File: config.mk
export PLATFORM = ihp-sg13g2
export DESIGN_NAME = freq_meter_flat
export DESIGN_NICKNAME = d
export VERILOG_FILES = /design/src/rtl/freq_meter_pkg.sv /design/src/rtl/freq_meter_if.sv /design/src/rtl/freq_meter_edge_sync.sv /design/src/rtl/freq_meter.sv /design/src/flat_wrapper.sv
export SDC_FILE = /design/constraint.sdc
export NUM_CORES = 1
export LEC_CHECK = 0
export ABC_AREA = 1
export BUFFER_PORTS_ARGS = -buffer_cell sg13g2_buf_2
export CAP_MARGIN = 20
export CORE_MARGIN = 20
export CORE_UTILIZATION = 50
export DETAILED_ROUTE_END_ITERATION = 6
export HOLD_SLACK_MARGIN = 0.1
export PLACE_DENSITY_LB_ADDON = 0.12
export REMOVE_ABC_BUFFERS = 1
export SYNTH_ARGS = -nofsm -noshare
export SYNTH_HDL_FRONTEND = slang
export SYNTH_SLANG_ARGS = --single-unit
File: constraint.sdc
create_clock -name Clk -period 4.1 [get_ports Clk]
set_clock_uncertainty 0.2 [all_clocks]
set_input_delay 0.205 -clock Clk [delete_from_list [all_inputs] [get_ports Clk]]
set_output_delay 0.205 -clock Clk [all_outputs]
set_load 0.02 [all_outputs]
File: src/rtl/freq_meter_pkg.sv
// Shared definitions for the frequency meter.
//   state_t   : FSM encoding (IDLE, COUNT, DONE)
//   LOCK_HITS : consecutive in-tolerance windows needed to declare lock
//   gate_len  : gate window length in Clk cycles for a given GateSel
// Optional feature macro: FREQ_LOCK_DET_EN (lock detector in the top level).
package freq_meter_pkg;

    typedef enum logic [1:0] {
        IDLE  = 2'd0,
        COUNT = 2'd1,
        DONE  = 2'd2
    } state_t;

    localparam int LOCK_HITS = 3;

    // Window length is 2^(min_log2 + gate_sel) Clk cycles.
    function automatic int unsigned gate_len(input logic [1:0] gate_sel,
                                             input int unsigned min_log2);
        return 32'd1 << (min_log2 + 32'(gate_sel));
    endfunction

endpackage

File: src/rtl/freq_meter_if.sv
// Request/result bundle of the frequency meter.
// Handshake: Start is a one-cycle request, only honoured while the meter is idle
// (Busy low). Valid is a one-cycle strobe; Count/Overflow (and Locked) change only
// in the Valid cycle and hold until the next Valid or reset. There is no back-pressure.
//   master : Start, GateSel (+ Target, Tol) out; Busy, Valid, Count, Overflow,
//            dbg_state (+ Locked) in
//   slave  : mirror of master
// Optional feature macro: FREQ_LOCK_DET_EN adds Target, Tol and Locked.
interface freq_meter_if #(
    parameter int CNT_W = 12
);
    import freq_meter_pkg::*;

    logic             Start;
    logic [1:0]       GateSel;
    logic             Busy;
    logic             Valid;
    logic [CNT_W-1:0] Count;
    logic             Overflow;
    state_t           dbg_state;
`ifdef FREQ_LOCK_DET_EN
    logic [CNT_W-1:0] Target;
    logic [CNT_W-1:0] Tol;
    logic             Locked;

    modport master (output Start, GateSel, Target, Tol,
                    input  Busy, Valid, Count, Overflow, dbg_state, Locked);
    modport slave  (input  Start, GateSel, Target, Tol,
                    output Busy, Valid, Count, Overflow, dbg_state, Locked);
`else
    modport master (output Start, GateSel,
                    input  Busy, Valid, Count, Overflow, dbg_state);
    modport slave  (input  Start, GateSel,
                    output Busy, Valid, Count, Overflow, dbg_state);
`endif

endinterface

File: src/rtl/freq_meter_edge_sync.sv
// Synchronizer plus rising-edge detector for an asynchronous input.
//   Clk, Reset : system clock, synchronous active-high reset
//   Din        : asynchronous input
//   EdgePulse  : one-cycle pulse per rising edge of Din, SYNC_STAGES+1 cycles late
module edge_sync #(
    parameter int SYNC_STAGES = 2
) (
    input  logic Clk,
    input  logic Reset,
    input  logic Din,
    output logic EdgePulse
);

    logic [SYNC_STAGES-1:0] sync_q;
    logic                   hist_q;

    always_ff @(posedge Clk) begin
        if (Reset) begin
            sync_q    <= '0;
            hist_q    <= 1'b0;
            EdgePulse <= 1'b0;
        end else begin
            sync_q    <= {sync_q[SYNC_STAGES-2:0], Din};
            hist_q    <= sync_q[SYNC_STAGES-1];
            // Registered so the pulse is glitch-free for the counter.
            EdgePulse <= sync_q[SYNC_STAGES-1] & ~hist_q;
        end
    end

endmodule

File: src/rtl/freq_meter.sv
// Frequency meter: counts rising edges of Fmeas during a gate window of
// 2^(GATE_MIN_LOG2+GateSel) Clk cycles and reports the result with a Valid strobe.
//   Clk, Reset : system clock, synchronous active-high reset
//   Fmeas      : asynchronous clock under measurement, f(Fmeas) < f(Clk)/2
//   bus        : freq_meter_if slave (Start/GateSel in, Busy/Valid/Count/Overflow out)
// Optional feature macro: FREQ_LOCK_DET_EN adds a Target/Tol lock detector
// driving bus.Locked.
module freq_meter
    import freq_meter_pkg::*;
#(
    parameter int CNT_W         = 12,
    parameter int GATE_MIN_LOG2 = 8,
    parameter int SYNC_STAGES   = 2
) (
    input  logic          Clk,
    input  logic          Reset,
    input  logic          Fmeas,
    freq_meter_if.slave   bus
);

    // Longest window is 2^(GATE_MIN_LOG2+3) cycles; counter runs 0 .. len-1.
    localparam int GATE_W = GATE_MIN_LOG2 + 3;
    localparam logic [CNT_W-1:0] CNT_MAX = '1;

    state_t            state;
    logic [GATE_W-1:0] gate_cnt;
    logic [1:0]        gate_sel_q;
    logic [CNT_W-1:0]  edge_cnt;
    logic              ovf_flag;
    logic              busy_q;
    logic              valid_q;
    logic [CNT_W-1:0]  count_q;
    logic              overflow_q;
    logic              edge_pulse;

    logic              last_cycle;
    logic [CNT_W-1:0]  edge_cnt_next;
    logic              ovf_next;

    edge_sync #(.SYNC_STAGES(SYNC_STAGES)) u_edge_sync (
        .Clk       (Clk),
        .Reset     (Reset),
        .Din       (Fmeas),
        .EdgePulse (edge_pulse)
    );

    always_comb begin
        last_cycle    = (gate_cnt == GATE_W'(gate_len(gate_sel_q, GATE_MIN_LOG2) - 1));
        edge_cnt_next = edge_cnt;
        ovf_next      = ovf_flag;
        if (edge_pulse) begin
            if (edge_cnt == CNT_MAX) ovf_next = 1'b1;
            else                     edge_cnt_next = edge_cnt + 1'b1;
        end
    end

`ifdef FREQ_LOCK_DET_EN
    logic [1:0]       hit_cnt;
    logic [1:0]       hit_cnt_next;
    logic [CNT_W-1:0] diff;
    logic             hit;
    logic             locked_q;

    // Evaluated against the result being committed this cycle.
    always_comb begin
        diff         = (edge_cnt_next >= bus.Target) ? edge_cnt_next - bus.Target
                                                     : bus.Target - edge_cnt_next;
        hit          = !ovf_next && (diff <= bus.Tol);
        hit_cnt_next = 2'd0;
        if (hit) begin
            hit_cnt_next = (hit_cnt == 2'(LOCK_HITS)) ? hit_cnt : hit_cnt + 2'd1;
        end
    end

    assign bus.Locked = locked_q;
`endif

    // Result registers are loaded on the COUNT->DONE edge so they are visible
    // together with Valid during the DONE cycle.
    always_ff @(posedge Clk) begin
        if (Reset) begin
            state      <= IDLE;
            gate_cnt   <= '0;
            gate_sel_q <= 2'd0;
            edge_cnt   <= '0;
            ovf_flag   <= 1'b0;
            busy_q     <= 1'b0;
            valid_q    <= 1'b0;
            count_q    <= '0;
            overflow_q <= 1'b0;
`ifdef FREQ_LOCK_DET_EN
            hit_cnt    <= 2'd0;
            locked_q   <= 1'b0;
`endif
        end else begin
            case (state)
                IDLE: begin
                    valid_q <= 1'b0;
                    if (bus.Start) begin
                        state      <= COUNT;
                        busy_q     <= 1'b1;
                        gate_sel_q <= bus.GateSel;
                        gate_cnt   <= '0;
                        edge_cnt   <= '0;
                        ovf_flag   <= 1'b0;
                    end
                end
                COUNT: begin
                    gate_cnt <= gate_cnt + 1'b1;
                    edge_cnt <= edge_cnt_next;
                    ovf_flag <= ovf_next;
                    if (last_cycle) begin
                        state      <= DONE;
                        valid_q    <= 1'b1;
                        count_q    <= edge_cnt_next;
                        overflow_q <= ovf_next;
`ifdef FREQ_LOCK_DET_EN
                        hit_cnt    <= hit_cnt_next;
                        locked_q   <= (hit_cnt_next == 2'(LOCK_HITS));
`endif
                    end
                end
                DONE: begin
                    // Start here is dropped; the next request is taken in IDLE.
                    state   <= IDLE;
                    valid_q <= 1'b0;
                    busy_q  <= 1'b0;
                end
                default: begin
                    state   <= IDLE;
                    valid_q <= 1'b0;
                    busy_q  <= 1'b0;
                end
            endcase
        end
    end

    assign bus.Busy      = busy_q;
    assign bus.Valid     = valid_q;
    assign bus.Count     = count_q;
    assign bus.Overflow  = overflow_q;
    assign bus.dbg_state = state;

endmodule

File: src/flat_wrapper.sv
// flat-port wrapper written by rule: the top's interface ports become plain ports
module freq_meter_flat import freq_meter_pkg::*;
#(
    parameter int CNT_W         = 12,
    parameter int GATE_MIN_LOG2 = 8,
    parameter int SYNC_STAGES   = 2
)
  (Clk, Reset, Fmeas, bus_Start, bus_GateSel, bus_Busy, bus_Valid, bus_Count, bus_Overflow, bus_dbg_state);
  freq_meter_if #(.CNT_W(CNT_W)) bus_i ();
  input  logic Clk;
  input  logic Reset;
  input  logic Fmeas;
  input wire logic [$bits(bus_i.Start)-1:0] bus_Start;
  input wire logic [$bits(bus_i.GateSel)-1:0] bus_GateSel;
  output wire logic [$bits(bus_i.Busy)-1:0] bus_Busy;
  output wire logic [$bits(bus_i.Valid)-1:0] bus_Valid;
  output wire logic [$bits(bus_i.Count)-1:0] bus_Count;
  output wire logic [$bits(bus_i.Overflow)-1:0] bus_Overflow;
  output wire logic [$bits(bus_i.dbg_state)-1:0] bus_dbg_state;
  assign bus_i.Start = bus_Start;
  assign bus_i.GateSel = bus_GateSel;
  assign bus_Busy = bus_i.Busy;
  assign bus_Valid = bus_i.Valid;
  assign bus_Count = bus_i.Count;
  assign bus_Overflow = bus_i.Overflow;
  assign bus_dbg_state = bus_i.dbg_state;
  freq_meter #(.CNT_W(CNT_W), .GATE_MIN_LOG2(GATE_MIN_LOG2), .SYNC_STAGES(SYNC_STAGES)) u_core (.Clk(Clk), .Reset(Reset), .Fmeas(Fmeas), .bus(bus_i));
endmodule
File: ihp-sg13g2_excerpts/config.mk
# Some lines of ihp-sg13g2/config.mk
# The design's config.mk overrides what is set with ?=.
export DONT_USE_CELLS += \
sg13g2_lgcp_1 \
sg13g2_sighold \
sg13g2_slgcp_1 \
sg13g2_dfrbp_2
export MIN_ROUTING_LAYER    ?= Metal2
export MAX_ROUTING_LAYER    ?= Metal5
File: ihp-sg13g2_excerpts/tech.lef
# Some lines of ihp-sg13g2/lef/sg13g2_tech.lef
LAYER Metal1
  TYPE ROUTING ;
  DIRECTION HORIZONTAL ;
  PITCH 0.42 ;
  WIDTH 0.16 ;
END Metal1
LAYER Metal2
  TYPE ROUTING ;
  DIRECTION VERTICAL ;
  PITCH 0.48 ;
  WIDTH 0.20 ;
END Metal2
LAYER Metal3
  TYPE ROUTING ;
  DIRECTION HORIZONTAL ;
  PITCH 0.42 ;
  WIDTH 0.20 ;
END Metal3
LAYER Metal4
  TYPE ROUTING ;
  DIRECTION VERTICAL ;
  PITCH 0.48 ;
  WIDTH 0.20 ;
END Metal4
LAYER Metal5
  TYPE ROUTING ;
  DIRECTION HORIZONTAL ;
  PITCH 0.42 ;
  WIDTH 0.20 ;
END Metal5
# Some lines of ihp-sg13g2/lef/sg13g2_stdcell.lef
SITE CoreSite
  CLASS CORE ;
  SIZE 0.48 BY 3.78 ;
END CoreSite
File: ihp-sg13g2_excerpts/setRC.tcl
# Some lines of ihp-sg13g2/setRC.tcl
# kohm/um and pF/um, for estimates until the routed wires are extracted.
set_layer_rc -layer Metal2 -resistance 2.53519E-03 -capacitance 1.69121E-04
set_layer_rc -layer Metal3 -resistance 1.54329E-03 -capacitance 1.82832E-04
set_layer_rc -layer Metal4 -resistance 6.31424E-04 -capacitance 1.66454E-04
set_layer_rc -layer Metal5 -resistance 6.84051E-04 -capacitance 8.57431E-05
set_wire_rc -signal -resistance 2.07259E-03 -capacitance 1.73072E-04
set_wire_rc -clock -resistance 2.48603E-03 -capacitance 1.44812E-04
File: ihp-sg13g2_excerpts/cells.lib
/* An excerpt, not the whole library; the values are those that the flow read. Cells: for some kinds
   of gate, the type with the most instances after synthesis (run 1). Some cells of the worst setup
   path after synthesis (run 1) are included. Delay tables are given for some arcs of that path, cut
   to the rows and columns near its slews and loads. Other cells, attributes and tables are omitted.
   */
/* ihp-sg13g2/lib/sg13g2_stdcell_typ_1p20V_25C.lib */
library (sg13g2_stdcell_typ_1p20V_25C) {
  delay_model : table_lookup;
  capacitive_load_unit (1,pf);
  leakage_power_unit : "1pW";
  time_unit : "1ns";
  voltage_unit : "1V";
  nom_temperature : 25;
  nom_voltage : 1.2;
  operating_conditions (sg13g2_stdcell_typ_1p20V_25C) {
    process : 1;
    temperature : 25;
    voltage : 1.2;
  }
  lu_table_template (TIMING_DELAY_7x7ds1) {
    variable_1 : input_net_transition;
    variable_2 : total_output_net_capacitance;
  }
  cell (sg13g2_buf_8) {
    area : 23.5872;
    pin (X) {
      direction : "output";
      function : "A";
      timing () {
        related_pin : "A";
        timing_sense : positive_unate;
        timing_type : combinational;
        cell_fall (TIMING_DELAY_7x7ds1) {
          index_1 ("0.0966, 0.174, 0.3294");
          index_2 ("0.001, 0.1872");
          values ( \
            "0.100198, 0.166951", \
            "0.124937, 0.193854", \
            "0.160674, 0.234479" \
          );
        }
      }
    }
    pin (A) {
      direction : "input";
      capacitance : 0.00856578;
    }
  }
  cell (sg13g2_dfrbpq_1) {
    area : 48.9888;
    cell_leakage_power : 510.516;
    pin (Q) {
      direction : "output";
      function : "IQ";
      timing () {
        related_pin : "CLK";
        timing_sense : non_unate;
        timing_type : rising_edge;
        cell_rise (TIMING_DELAY_7x7ds1) {
          index_1 ("0.0186, 0.0966");
          index_2 ("0.001, 0.0234, 0.039");
          values ( \
            "0.156312, 0.221556, 0.264872", \
            "0.193883, 0.259702, 0.303134" \
          );
        }
      }
    }
    pin (CLK) {
      direction : "input";
      capacitance : 0.00276968;
    }
    pin (D) {
      direction : "input";
      capacitance : 0.00141962;
    }
    pin (RESET_B) {
      direction : "input";
      capacitance : 0.00508666;
    }
    ff (IQ,IQN) {
      clear : "RESET_B'";
      clocked_on : "CLK";
      next_state : "D";
    }
  }
  cell (sg13g2_inv_1) {
    area : 5.4432;
    cell_leakage_power : 63.0032;
    pin (Y) {
      direction : "output";
      function : "!(A)";
    }
    pin (A) {
      direction : "input";
      capacitance : 0.00286745;
    }
  }
  cell (sg13g2_nand2_1) {
    area : 7.2576;
    cell_leakage_power : 81.2456;
    pin (Y) {
      direction : "output";
      function : "!(A*B)";
    }
    pin (A) {
      direction : "input";
      capacitance : 0.00288593;
    }
    pin (B) {
      direction : "input";
      capacitance : 0.00297812;
    }
  }
  cell (sg13g2_nand2_2) {
    area : 10.8864;
    pin (Y) {
      direction : "output";
      function : "!(A*B)";
      timing () {
        related_pin : "A";
        timing_sense : negative_unate;
        timing_type : combinational;
        cell_fall (TIMING_DELAY_7x7ds1) {
          index_1 ("0.0186, 0.0966");
          index_2 ("0.001, 0.0468");
          values ( \
            "0.027759, 0.128487", \
            "0.0486642, 0.169885" \
          );
        }
      }
    }
    pin (A) {
      direction : "input";
      capacitance : 0.00559162;
    }
    pin (B) {
      direction : "input";
      capacitance : 0.00571313;
    }
  }
  cell (sg13g2_nand3_1) {
    area : 9.072;
    pin (Y) {
      direction : "output";
      function : "!(A*B*C)";
      timing () {
        related_pin : "A";
        timing_sense : negative_unate;
        timing_type : combinational;
        cell_fall (TIMING_DELAY_7x7ds1) {
          index_1 ("0.0966, 0.174");
          index_2 ("0.001, 0.0234, 0.039");
          values ( \
            "0.0694206, 0.217081, 0.310674", \
            "0.0856332, 0.252329, 0.347774" \
          );
        }
      }
    }
    pin (A) {
      direction : "input";
      capacitance : 0.00287977;
    }
    pin (B) {
      direction : "input";
      capacitance : 0.00300949;
    }
    pin (C) {
      direction : "input";
      capacitance : 0.00297917;
    }
  }
  cell (sg13g2_nor2_1) {
    area : 7.2576;
    cell_leakage_power : 82.9235;
    pin (Y) {
      direction : "output";
      function : "!(A+B)";
    }
    pin (A) {
      direction : "input";
      capacitance : 0.00304068;
    }
    pin (B) {
      direction : "input";
      capacitance : 0.00291906;
    }
  }
  cell (sg13g2_nor2_2) {
    area : 10.8864;
    pin (Y) {
      direction : "output";
      function : "!(A+B)";
      timing () {
        related_pin : "B";
        timing_sense : negative_unate;
        timing_type : combinational;
        cell_rise (TIMING_DELAY_7x7ds1) {
          index_1 ("0.0186, 0.0966, 0.174");
          index_2 ("0.001, 0.0234");
          values ( \
            "0.0310609, 0.0993172", \
            "0.0515849, 0.133242", \
            "0.062146, 0.161613" \
          );
        }
      }
    }
    pin (A) {
      direction : "input";
      capacitance : 0.00580332;
    }
    pin (B) {
      direction : "input";
      capacitance : 0.00560432;
    }
  }
  cell (sg13g2_nor2b_1) {
    area : 9.072;
    pin (Y) {
      direction : "output";
      function : "!(A+!B_N)";
      timing () {
        related_pin : "A";
        timing_sense : negative_unate;
        timing_type : combinational;
        cell_rise (TIMING_DELAY_7x7ds1) {
          index_1 ("0.0186, 0.0966");
          index_2 ("0.001, 0.0234");
          values ( \
            "0.035322, 0.168088", \
            "0.0582541, 0.20336" \
          );
        }
      }
    }
    pin (A) {
      direction : "input";
      capacitance : 0.00292348;
    }
    pin (B_N) {
      direction : "input";
      capacitance : 0.00226593;
    }
  }
  cell (sg13g2_o21ai_1) {
    area : 9.072;
    cell_leakage_power : 126.64;
    pin (Y) {
      direction : "output";
      function : "!((A1+A2)*B1)";
    }
    pin (A1) {
      direction : "input";
      capacitance : 0.00337155;
    }
    pin (A2) {
      direction : "input";
      capacitance : 0.0033406;
    }
    pin (B1) {
      direction : "input";
      capacitance : 0.00320963;
    }
  }
}
[Yosys cells after proc, flatten, opt, wreduce, memory -nomap -nowiden]
Index checks and enable logic that the tools add are counted.
Word-level totals
  register bits after elaboration: 47
  bits of input ports: 6
  output and inout bits: 17
  word-level logic and storage cells: 48
Operators by class
  $add $sub $neg: 4
  equality and inequality tests: 5
  shift operators: 1
  multiplexer cells: 15
  bitwise operators: 3
  reduce and logical (&&, ||, !) cells: 8
Operators by type and width (number)
  two-way mux 12 bit: 3
  left shift 1 x 32 -> 11 bit (first input constant): 1
  case mux 12 bit (2 select lines): 1
  case mux 11 bit (2 select lines): 1
  adder 12 x 1 -> 12 bit (second input constant): 1
  == test 12 bit (second input constant): 1
  adder 11 x 1 -> 11 bit (second input constant): 1
  == test 11 bit: 1
  two-way mux 11 bit: 1
  subtractor 11 x 1 -> 11 bit (second input constant): 1
  AND reduction 2 bit: 5
  adder 4 x 2 -> 5 bit (first input constant): 1
  two-way mux 1 bit: 4
  two-way mux 2 bit: 2
  case mux 1 bit (2 select lines): 2
  case mux 2 bit (2 select lines): 1
  == test 2 x 1 -> 1 bit (second input constant): 1
  zero test 2 bit: 1
  != test 2 x 1 -> 1 bit (second input constant): 1
  != test 2 bit (second input constant): 1
  inverter 1 bit: 2
  nonzero test 2 bit: 1
  OR reduction 2 bit: 1
  bitwise AND 1 bit: 1

[Depth between registers and ports, before layout]
Gate-level depths: netlist (run 1).
  word-level depth: 6
  depth in mapped cells: 12
  mapped depth without buffers: 12

[Hierarchy]
From an unflattened synthesis (run 1), not the netlist that was laid out.
Second synthesis, totals
  cells, all modules: 277
  area total of the unflattened synthesis: 4247.5 µm²
By module, submodules not included
  freq_meter: times used 1, cells an instance 267, area each 3991.7 µm²
  edge_sync: times used 1, cells an instance 10, area each 255.8 µm²

[Worst setup path before layout (run 1)]
Ideal clock, no wire load.
  kind: register to register
  start point: register u_core.gate_cnt[0]
  end point: register u_core.count_q[5] (netlist: u_core.bus.Count[5])
  arrival: 1142 ps
  slack: 2631 ps
  stages on the path, launching flop included: 11
  buffers on the path: 1
  clock period less this slack: 1469 ps
  path through: dfrbpq_1 nand2_2 nor3_2 nand3_1 nor2_2 nand2_2 nor2_2 nand2_2 buf_8 nor2b_1 nor3_2
Between the ends
  longest elaborated chain between the ends: 2
RTL lines
  start: declaration: line freq_meter.sv:26  | logic [GATE_W-1:0] gate_cnt;
  start signal: assignment: line freq_meter.sv:109  | gate_cnt <= gate_cnt + 1'b1;
  == test 11 bit: line freq_meter.sv:48  | last_cycle = (gate_cnt == GATE_W'(gate_len(gate_sel_q, GATE_MIN_LOG2) - 1));
  AND reduction 2 bit (no line)
  end signal: assignment: line freq_meter.sv:115  | count_q <= edge_cnt_next;
  end: declaration: line freq_meter.sv:32  | logic [CNT_W-1:0] count_q;
Every way passes these cells.
A chain may end at the register's enable or synchronous reset.

[Use of the excerpt's cells after synthesis (run 1)]
Instances and area
  dfrbpq_1: number 47, total area 2302.5 µm²
  nor2_1: number 44, total area 319.3 µm²
  nand2_1: number 37, total area 268.5 µm²
  o21ai_1: number 30, total area 272.2 µm²
  inv_1: number 30, total area 163.3 µm²
  nand3_1: number 10, total area 90.7 µm²
  nor2b_1: number 8, total area 72.6 µm²
  nand2_2: number 4, total area 43.5 µm²
  nor2_2: number 3, total area 32.7 µm²
  buf_8: number 2, total area 47.2 µm²
  other types (12): number 55, total area 573.0 µm²
  total: number 270, total area 4185.4 µm²

[Worst setup path after synthesis (run 1), arc by arc]
Ideal clock, no wire load.
Launch
  kind: register to register
  clock arrival at the launching flip-flop: 0.0000 ns
Arcs
  dfrbpq_1: arc CLK -> Q, edges rise -> rise, input transition 0.0000 ns, fanout 4, output load 0.0152 pF, arc delay 0.1885 ns
  nand2_2: arc A -> Y, edges rise -> fall, input transition 0.0714 ns, fanout 4, output load 0.0134 pF, arc delay 0.0728 ns
  nor3_2: arc C -> Y, edges fall -> rise, input transition 0.0598 ns, fanout 4, output load 0.0126 pF, arc delay 0.1116 ns
  nand3_1: arc A -> Y, edges rise -> fall, input transition 0.1187 ns, fanout 4, output load 0.0145 pF, arc delay 0.1662 ns
  nor2_2: arc B -> Y, edges fall -> rise, input transition 0.1513 ns, fanout 3, output load 0.0123 pF, arc delay 0.1066 ns
  nand2_2: arc A -> Y, edges rise -> fall, input transition 0.0895 ns, fanout 4, output load 0.0145 pF, arc delay 0.0819 ns
  nor2_2: arc B -> Y, edges fall -> rise, input transition 0.0657 ns, fanout 3, output load 0.0116 pF, arc delay 0.0796 ns
  nand2_2: arc A -> Y, edges rise -> fall, input transition 0.0724 ns, fanout 5, output load 0.0280 pF, arc delay 0.1098 ns
  buf_8: arc A -> X, edges fall -> fall, input transition 0.1064 ns, fanout 10, output load 0.0302 pF, arc delay 0.1138 ns
  nor2b_1: arc A -> Y, edges fall -> rise, input transition 0.0298 ns, fanout 1, output load 0.0058 pF, arc delay 0.0671 ns
  nor3_2: arc B -> Y, edges rise -> fall, input transition 0.0678 ns, fanout 1, output load 0.0014 pF, arc delay 0.0436 ns
End of the path
  arrival: 1.1416 ns
  data required time: 3.7729 ns
  slack: 2.6313 ns

==> results of run 1 <==
[Yosys cell counts (all sizes together)]
| cell | n | area (um^2) |
|---|---|---|
| dfrbpq | 47 | 2300 |
| nor2 | 47 | 352 |
| nand2 | 41 | 312 |
| inv | 31 | 174 |
| o21ai | 30 | 272 |
| a21oi | 15 | 142 |
| nor3 | 12 | 145 |
| a22oi | 10 | 108 |
| nand3 | 10 | 90.7 |
| nor2b | 8 | 72.6 |
| buf | 7 | 83.5 |
| nand2b | 5 | 45.4 |
| a21o | 3 | 38.1 |
| and3 | 2 | 25.4 |
| tiehi | 1 | 7.26 |
| xnor2 | 1 | 14.5 |
[worst min-delay path: stages (launching register included)]
cell,delay [ns]
dfrbpq_1,0.18
nand2_1,0.04
a21oi_1,0.05
[where the power goes]
group	switching, uW	internal [uW]	total, uW
clock	98.4	81.4	180
sequential	2.78	624	627
combinational	24.3	15.7	40.0
total	126	721	847
[metal layers]
metal	up-vias	global-route usage
Metal5	-	0
Metal2	847	0.147
Metal3	53	0.0966
Metal4	2	0
Metal1	1062	-
[through the flow]
| stage | cell area [um^2] | util | setup slack [ns] | hold WS (ns) |
|---|---|---|---|---|
| floorplan | 4440 | - | 2.59 | 0.0213 |
| global placement | 4710 | 0.594 | 2.41 | 0.0251 |
| detailed placement | 4710 | 0.594 | 2.30 | 0.0267 |
| CTS | 5070 | 0.640 | 1.94 | 0.109 |
| global route | 5070 | 0.640 | 1.78 | 0.131 |
| finish | 5070 | 0.640 | 1.88 | 0.105 |
[worst min-delay path by stage]
stage | end | slack (ns) | start | cells past startpoint
6_report | u_core.bus.Busy | 0.11 | u_core.bus.Busy | 2
5_1_grt | u_core.bus.Valid | 0.13 | u_core.bus.Valid | 1
4_1_cts | u_core.bus.Busy | 0.11 | u_core.bus.Busy | 2
3_5_place_dp | u_core.u_edge_sync.EdgePulse | 0.03 | u_core.u_edge_sync.hist_q | 1
3_3_place_gp | u_core.u_edge_sync.EdgePulse | 0.03 | u_core.u_edge_sync.hist_q | 1
2_1_floorplan | u_core.u_edge_sync.EdgePulse | 0.02 | u_core.u_edge_sync.hist_q | 1
[cell type report]
class | instances | share of cell area
flip-flops and latches | 47 | 0.454
clock buffers | 9 | 0.0258
inverters | 31 | 0.0343
tie cells | 47 | 0.0672
repair buffers | 46 | 0.0987
multi-input cells | 184 | 0.319
clock inverters | 1 | 0.00107
[cell usage in the layout, fill, tap and decap left out, types with 4 or more instances in the layout]
master | netlist | routed
nor3_1 | 7 | 7
a21oi_1 | 14 | 14
nor2b_1 | 8 | 8
buf_1 | 5 | 10
a22oi_1 | 10 | 10
nor2_1 | 44 | 44
o21ai_1 | 30 | 30
buf_2 | 0 | 22
dfrbpq_1 | 47 | 47
nor3_2 | 5 | 5
nand2b_1 | 5 | 5
nand3_1 | 10 | 10
nand2_2 | 4 | 4
nand2_1 | 37 | 37
dlygate4sd3_1 | 0 | 14
buf_4 | 0 | 9
inv_1 | 30 | 31
tiehi | 1 | 47
[sequential cells by signal, summed over array words and instances (netlist names)]
register / count
u_core.bus.Busy: 1
u_core.bus.Count: 12
u_core.bus.Overflow: 1
u_core.bus.Valid: 1
u_core.bus.dbg_state: 2
u_core.edge_cnt: 12
u_core.gate_cnt: 11
u_core.gate_sel_q: 2
u_core.ovf_flag: 1
u_core.u_edge_sync.EdgePulse: 1
u_core.u_edge_sync.hist_q: 1
u_core.u_edge_sync.sync_q: 2
[cell families (layout without fill, tap and decap cells)]
kind of cell              count (synthesis)  in the layout  share of synthesized area
other                                     1             47                    0.00173
buffers and inverters                    38             87                     0.0616
xor gates and xnor gates                  1              1                    0.00347
and+or+nand+nor                         125            125                      0.249
DFF                                      47             47                      0.550
AOI/OAI and AO/OA                        58             58                      0.134
==> load_flow_metrics.sql, run 1 <==
INSERT INTO impl_metrics (metric_group, metric, value, unit) VALUES
('critical_path', 'setup.worst_path.class', 'primary input to register', ''),
('drt', 'detail_route.vias_per_cell', '5.38', ''),
('pwr', 'power.leakage', '0.196', 'uW'),
('floorplan', 'die_y', '131', 'um'),
('pwr', 'power_density', '167', 'nW/um^2'),
('cts', 'clkTransAtPathRegs', '0.04', 'ns'),
('floorplan', 'core_area', '7930', 'um^2'),
('global_routing', 'grt_pass1_wl', '11.5', 'mm'),
('cts', 'insertion_delay', '0.23', 'ns'),
('floorplan', 'n_tap_cell', '0', ''),
('global_routing', 'grt_max_degree', '9', ''),
('cts', 'clock-root-buffer', 'buf_4', ''),
('status', 'run_status', 'completed', ''),
('critical_path', 'cell_depth_of_the_worst_flop_to_flop_path', '11', ''),
('drt', 'detail_route.wirelength', '7.08', 'mm'),
('critical_path', 'cp_max_stage_delay', '0.39', 'ns'),
('drt', 'drt-metal2-wl', '3.71', 'mm'),
('cts', 'clk_path_buf_depth', '2', ''),
('sta', 'drv_fanout', '0', ''),
('floorplan', 'row_count', '23', ''),
('sta', 'final.min_clock_period', '2.22', 'ns'),
('global_routing', 'grt_antenna_before_repair', '0', ''),
('cells_and_area', 'insertedDiodeCount', '0', ''),
('sta', 'unrepaired_setup_endpoints_after_global_routing', 'no', ''),
('critical_path', 'worst_path_dominant_cell_family', 'buffers and inverters', ''),
('cells_and_area', 'fillerInstances', '436', ''),
('drt', 'routed_length_on_metal4', '192', 'um'),
('cells_and_area', 'final_nets', '372', ''),
('critical_path', 'r2r_setup_slack', '2.25', 'ns'),
('drt', 'vias', '1964', ''),
('critical_path', 'crit_cells', '9', ''),
('synth', 'synth_seq_cells', '47', ''),
('sta', 'slew_headroom', '0.892', ''),
('floorplan', 'floorplan.io_pins', '23', ''),
('synth', 'yosysSeqAreaShare', '0.550', ''),
('global_routing', 'first_global_vias', '1979', ''),
('drt', 'detail_route.drc_violations', '0', ''),
('synth', 'syn_area', '4190', 'um^2'),
('floorplan', 'die_width', '131', 'um'),
('cts', 'cts-buffers-inserted', '9', ''),
('cells_and_area', 'share_of_final_layout_standard_cells_stronger_than_drive_strength_1', '0.123', ''),
('critical_path', 'worst_setup_path_end_kind', 'register', ''),
('critical_path', 'cpMaxStageDelayCell', 'dlygate4sd3_1', ''),
('cts', 'postCtsSetupRepairBufs', '0', ''),
('global_routing', 'grt-ovfl-total', '0', ''),
('cells_and_area', 'flow.area_growth_from_synthesis', '21.2', '%'),
('place', 'finalWeightedCongestion', '0.474', ''),
('critical_path', 'regToRegEndpoint', 'u_core.bus.Count[8]', ''),
('drt', 'drt-wirelength-per-cell', '19.4', 'um'),
('critical_path', 'critical_path_buf_inv_count', '7', ''),
('critical_path', 'worstSetupEndpoint', 'u_core.gate_sel_q[0]', ''),
('cts', 'cts_hold_buffers', '14', ''),
('sta', 'finalSetupTns', '0', 'ns'),
('drt', 'highest_layer', 'Metal5', ''),
('critical_path', 'critical_path.cell_chain', 'dlygate4sd3_1 -> buf_2 -> buf_1 -> inv_1 -> buf_1 -> o21ai_1 -> dlygate4sd3_1 -> a21oi_1 -> dlygate4sd3_1', ''),
('cts', 'h_tree_levels', '3', ''),
('synth', 'yosys_warnings', '1', ''),
('critical_path', 'cp_data_arrival_time', '2.14', 'ns'),
('floorplan', 'die_area', '17300', 'um^2'),
('job', 'cap_viol_max_count', '0', ''),
('drt', 'first_iter_violations', '110', ''),
('global_routing', 'grt_usage', '0.0594', ''),
('cells_and_area', 'layout.area.seq', '2300', 'um^2'),
('drt', 'antenna_violating_nets_post_route', '0', ''),
('drt', 'first_pass_iters', '5', ''),
('cts', 'clock-sinks', '47', ''),
('synth', 'synthesis.instances', '270', ''),
('sta', 'hold_violations', '0', ''),
('hold_path', 'hold_path.class', 'register to register', ''),
('critical_path', 'crit_path_start_kind', 'primary input', ''),
('place', 'port-buffer-count', '22', '');
No activity file was read; power rests on OpenSTA's default activity.
==> run 2, diff against run 1 <==
- ABC_AREA: 1 -> 0
- clock period: 4.1 -> 2.1 ns (I/O delays scaled with it)
==> load_flow_metrics.sql, run 2 <==
INSERT INTO impl_metrics (metric_group, metric, value, unit) VALUES
('synth', 'post-synth-top-area-fraction', '0.512', ''),
('synth', 'post_synth_most_frequent_cells', 'dfrbpq_1, a21oi_1, nand2_1', ''),
('global_routing', 'grt_max_degree', '9', ''),
('pwr', 'total_switching_power', '239', 'uW'),
('global_routing', 'grt-ovfl-total', '0', ''),
('hold_path', 'hold_path_startpoint', 'u_core.bus.Count[7]', ''),
('drt', 'detail_route.drc_violations', '0', ''),
('pwr', 'power_density', '309', 'nW/um^2'),
('critical_path', 'cell_depth_of_the_worst_flop_to_flop_path', '7', ''),
('synth', 'yosysSeqAreaShare', '0.512', ''),
('hold_path', 'hold_path.class', 'register to register', ''),
('drt', 'detail_route.vias_per_cell', '5.56', ''),
('critical_path', 'regToRegStartpoint', 'u_core.gate_cnt[0]', ''),
('floorplan', 'die_y', '135', 'um'),
('sta', 'max_freq', '588', 'MHz'),
('place', 'finalWeightedCongestion', '0.478', ''),
('cells_and_area', 'final_nets', '377', ''),
('drt', 'first_pass_iters', '4', ''),
('drt', 'drt-wirelength-per-cell', '19.8', 'um'),
('synth', 'syn-mean-instance-area', '16.2', 'um^2'),
('place', 'place_hpwl', '5.54', 'mm'),
('sta', 'drv_fanout', '0', ''),
('hold_path', 'hold_end', 'u_core.bus.Count[7]', ''),
('sta', 'final.min_clock_period', '1.70', 'ns'),
('cells_and_area', 'layout.area.seq', '2300', 'um^2'),
('critical_path', 'crit_path_start_kind', 'register', ''),
('critical_path', 'worst_setup_path_end_kind', 'register', ''),
('cells_and_area', 'insertedDiodeCount', '0', ''),
('critical_path', 'cpMaxStageDelayCell', 'or4_1', ''),
('critical_path', 'regToRegEndpoint', 'u_core.bus.Count[9]', ''),
('synth', 'yosys.area.top_type', 'dfrbpq_1', ''),
('cts', 'insertion_delay', '0.23', 'ns'),
('drt', 'detail_route.wirelength', '7.32', 'mm'),
('cts', 'cts-buffers-inserted', '9', ''),
('pwr', 'cellInternalPower', '1410', 'uW'),
('synth', 'yosys_warnings', '1', ''),
('sta', 'unrepaired_setup_endpoints_after_global_routing', 'no', ''),
('sta', 'worst_margin_pin_slew', '0.350', 'ns'),
('cts', 'h_tree_levels', '3', ''),
('synth', 'postSynth.topFlopCell', 'dfrbpq_1', ''),
('critical_path', 'worst_path_dominant_cell_family', 'simple AND/OR/NAND/NOR gates', ''),
('cts', 'clk_path_buf_depth', '2', ''),
('cells_and_area', 'share_of_final_layout_standard_cells_stronger_than_drive_strength_1', '0.103', ''),
('floorplan', 'n_tap_cell', '0', ''),
('floorplan', 'core_area', '8580', 'um^2'),
('floorplan', 'die_width', '135', 'um'),
('job', 'cap_viol_max_count', '0', ''),
('cells_and_area', 'highest_count_cells_in_the_layout_ignoring_fill_and_taps', 'dfrbpq_1, tiehi, a21oi_1, nand2_1, nor2_1', ''),
('floorplan', 'floorplan.io_pins', '23', ''),
('cts', 'clkTransAtPathRegs', '0.05', 'ns'),
('global_routing', 'grt_antenna_before_repair', '0', ''),
('cts', 'postCtsSetupRepairBufs', '0', ''),
('synth', 'syn_area', '4500', 'um^2'),
('pwr', 'totalPowerFinal', '1650', 'uW'),
('synth', 'synth.top_cells.by_area', 'dfrbpq_1, a21oi_1, nand2_1, o21ai_1, nor2_1', ''),
('critical_path', 'cp_data_required_time', '2.01', 'ns'),
('floorplan', 'die_area', '18200', 'um^2'),
('drt', 'antenna_violating_nets_post_route', '0', ''),
('synth', 'synth_seq_cells', '47', ''),
('cells_and_area', 'flow.area_growth_from_synthesis', '18.4', '%'),
('sta', 'slew_headroom', '0.860', ''),
('drt', 'routed_length_on_metal4', '70', 'um'),
('pwr', 'power_switching_share', '0.145', ''),
('cts', 'clock_tree_from_tritoncts', 'done', ''),
('cts', 'clock-root-buffer', 'buf_4', ''),
('floorplan', 'row_count', '24', ''),
('floorplan', 'initial_core_util', '0.524', ''),
('pwr', 'vdd_drop_max', '0.00389', 'V'),
('critical_path', 'crit_fanout', '8', ''),
('sta', 'final_min_period_over_clock_period', '0.810', ''),
('cts', 'clock-sinks', '47', ''),
('status', 'run_status', 'completed', ''),
('synth', 'most_used_standard_cell_by_instance_count_after_synthesis', 'dfrbpq_1', ''),
('place', 'port-buffer-count', '22', ''),
('sta', 'hold_violations', '0', ''),
('critical_path', 'cp_data_arrival_time', '1.61', 'ns'),
('drt', 'metal3WireLength', '3.39', 'mm'),
('sta', 'report.final.setup_viol', '0', ''),
('pwr', 'power.share.sequential', '0.743', ''),
('critical_path', 'critical_path_buf_inv_count', '2', ''),
('pwr', 'power.leakage', '0.223', 'uW'),
('global_routing', 'grt_pass1_wl', '11.8', 'mm'),
('critical_path', 'setup.worst_path.class', 'register to register', ''),
('critical_path', 'cp_max_stage_delay', '0.25', 'ns'),
('cells_and_area', 'fillerInstances', '462', ''),
('synth', 'synthesis.instances', '277', ''),
('hold_path', 'holdPathStages', '2', ''),
('synth', 'yosysUniqueCellTypes', '32', ''),
('critical_path', 'r2r_setup_slack', '0.40', 'ns'),
('sta', 'final_max_slew_viol_count', '0', ''),
('pwr', 'power_frac_clock', '0.210', ''),
('global_routing', 'grt_usage', '0.0587', ''),
('global_routing', 'first_global_vias', '2061', ''),
('drt', 'drt-metal2-wl', '3.86', 'mm'),
('cells_and_area', 'multiInputGateArea', '1960', 'um^2'),
('critical_path', 'critical_path.cell_chain', 'nand3_1 -> or4_1 -> a21o_1 -> buf_1 -> buf_1 -> nand3b_1 -> a21oi_1', ''),
('sta', 'finalSetupTns', '0', 'ns'),
('drt', 'first_iter_violations', '111', ''),
('critical_path', 'worst_path_most_repeated_cell', 'buf_1', ''),
('drt', 'vias', '2057', ''),
('pwr', 'pwr-share-comb', '0.047', ''),
('cells_and_area', 'postLayoutCoreUtil', '0.621', '');
## run 2: power groups by stage
stage / combinational [uW] / sequential [uW] / clock (uW)
after global routing: 87.5 / 1220 / 392
after detailed placement: 67.3 / 1240 / 0
after CTS: 76.6 / 1220 / 361
after global placement: 66.4 / 1240 / 0
final: 77.2 / 1220 / 346
after floorplan: 38.2 / 1240 / 0
## run 2: cells by family (layout without fill, tap and decap cells)
kind of cell,count (synthesis),after routing,synth area share
AO/OA/AOI/OAI,67,67,0.143
other,1,47,0.00161
flip-flops,47,47,0.512
buffers and inverters,27,74,0.0508
AND/OR/NAND/NOR,125,125,0.254
multiplexers,7,7,0.0294
XOR/XNOR,3,3,0.00968
## run 2: tightest hold or removal path, stage by stage, from the launching register on
cell      delay (ns)
dfrbpq_1        0.18
nand2_1         0.03
a21oi_1         0.05
## run 2: through the flow
| step | area, um^2 | instances | hold slack (ns) | setup slack (ns) |
|---|---|---|---|---|
| 2_1_floorplan | 4680 | 310 | -0.0423 | 0.469 |
| 3_3_place_gp | 5000 | 348 | 0.0181 | 0.477 |
| 3_5_place_dp | 5000 | 348 | 0.0202 | 0.418 |
| 4_1_cts | 5330 | 370 | 0.104 | 0.395 |
| 5_1_grt | 5330 | 370 | 0.119 | 0.231 |
| 6_report | 5330 | 370 | 0.0974 | 0.398 |
## run 2: per-layer routing
metal	track usage	share of wire	vias to the layer above
Metal4	0	0.0096	0
Metal1	-	-	1141
Metal5	0	0	-
Metal3	0.0956	0.46	19
Metal2	0.145	0.53	897
## run 2: how the worst max path moves through the flow
stage                                       start                    to  slack (ns)  cells after the start
after floorplan           u_core.bus.dbg_state[0]   u_core.bus.Count[3]        0.47                      5
after CTS                      u_core.gate_cnt[0]   u_core.bus.Count[9]        0.40                      7
after global routing           u_core.gate_cnt[1]  u_core.bus.Count[10]        0.23                      7
final                          u_core.gate_cnt[0]   u_core.bus.Count[9]        0.40                      7
after global placement         u_core.gate_cnt[1]   u_core.bus.Count[9]        0.48                      7
after detailed placement       u_core.gate_cnt[0]   u_core.bus.Count[9]        0.42                      7
## run 2: layout make-up
type                    instances  area share
clock buffers                   9      0.0245
clock inverters                 1     0.00102
inverters                      14      0.0143
multi-input cells             202       0.368
flip-flops and latches         47       0.432
tie cells                      47      0.0640
repair buffers                 50      0.0960
## run 2: what timing repair did
item                      CTS  global route
hold endpoints to repair   18             0
gates resized for setup     0             0
hold buffers               12             0
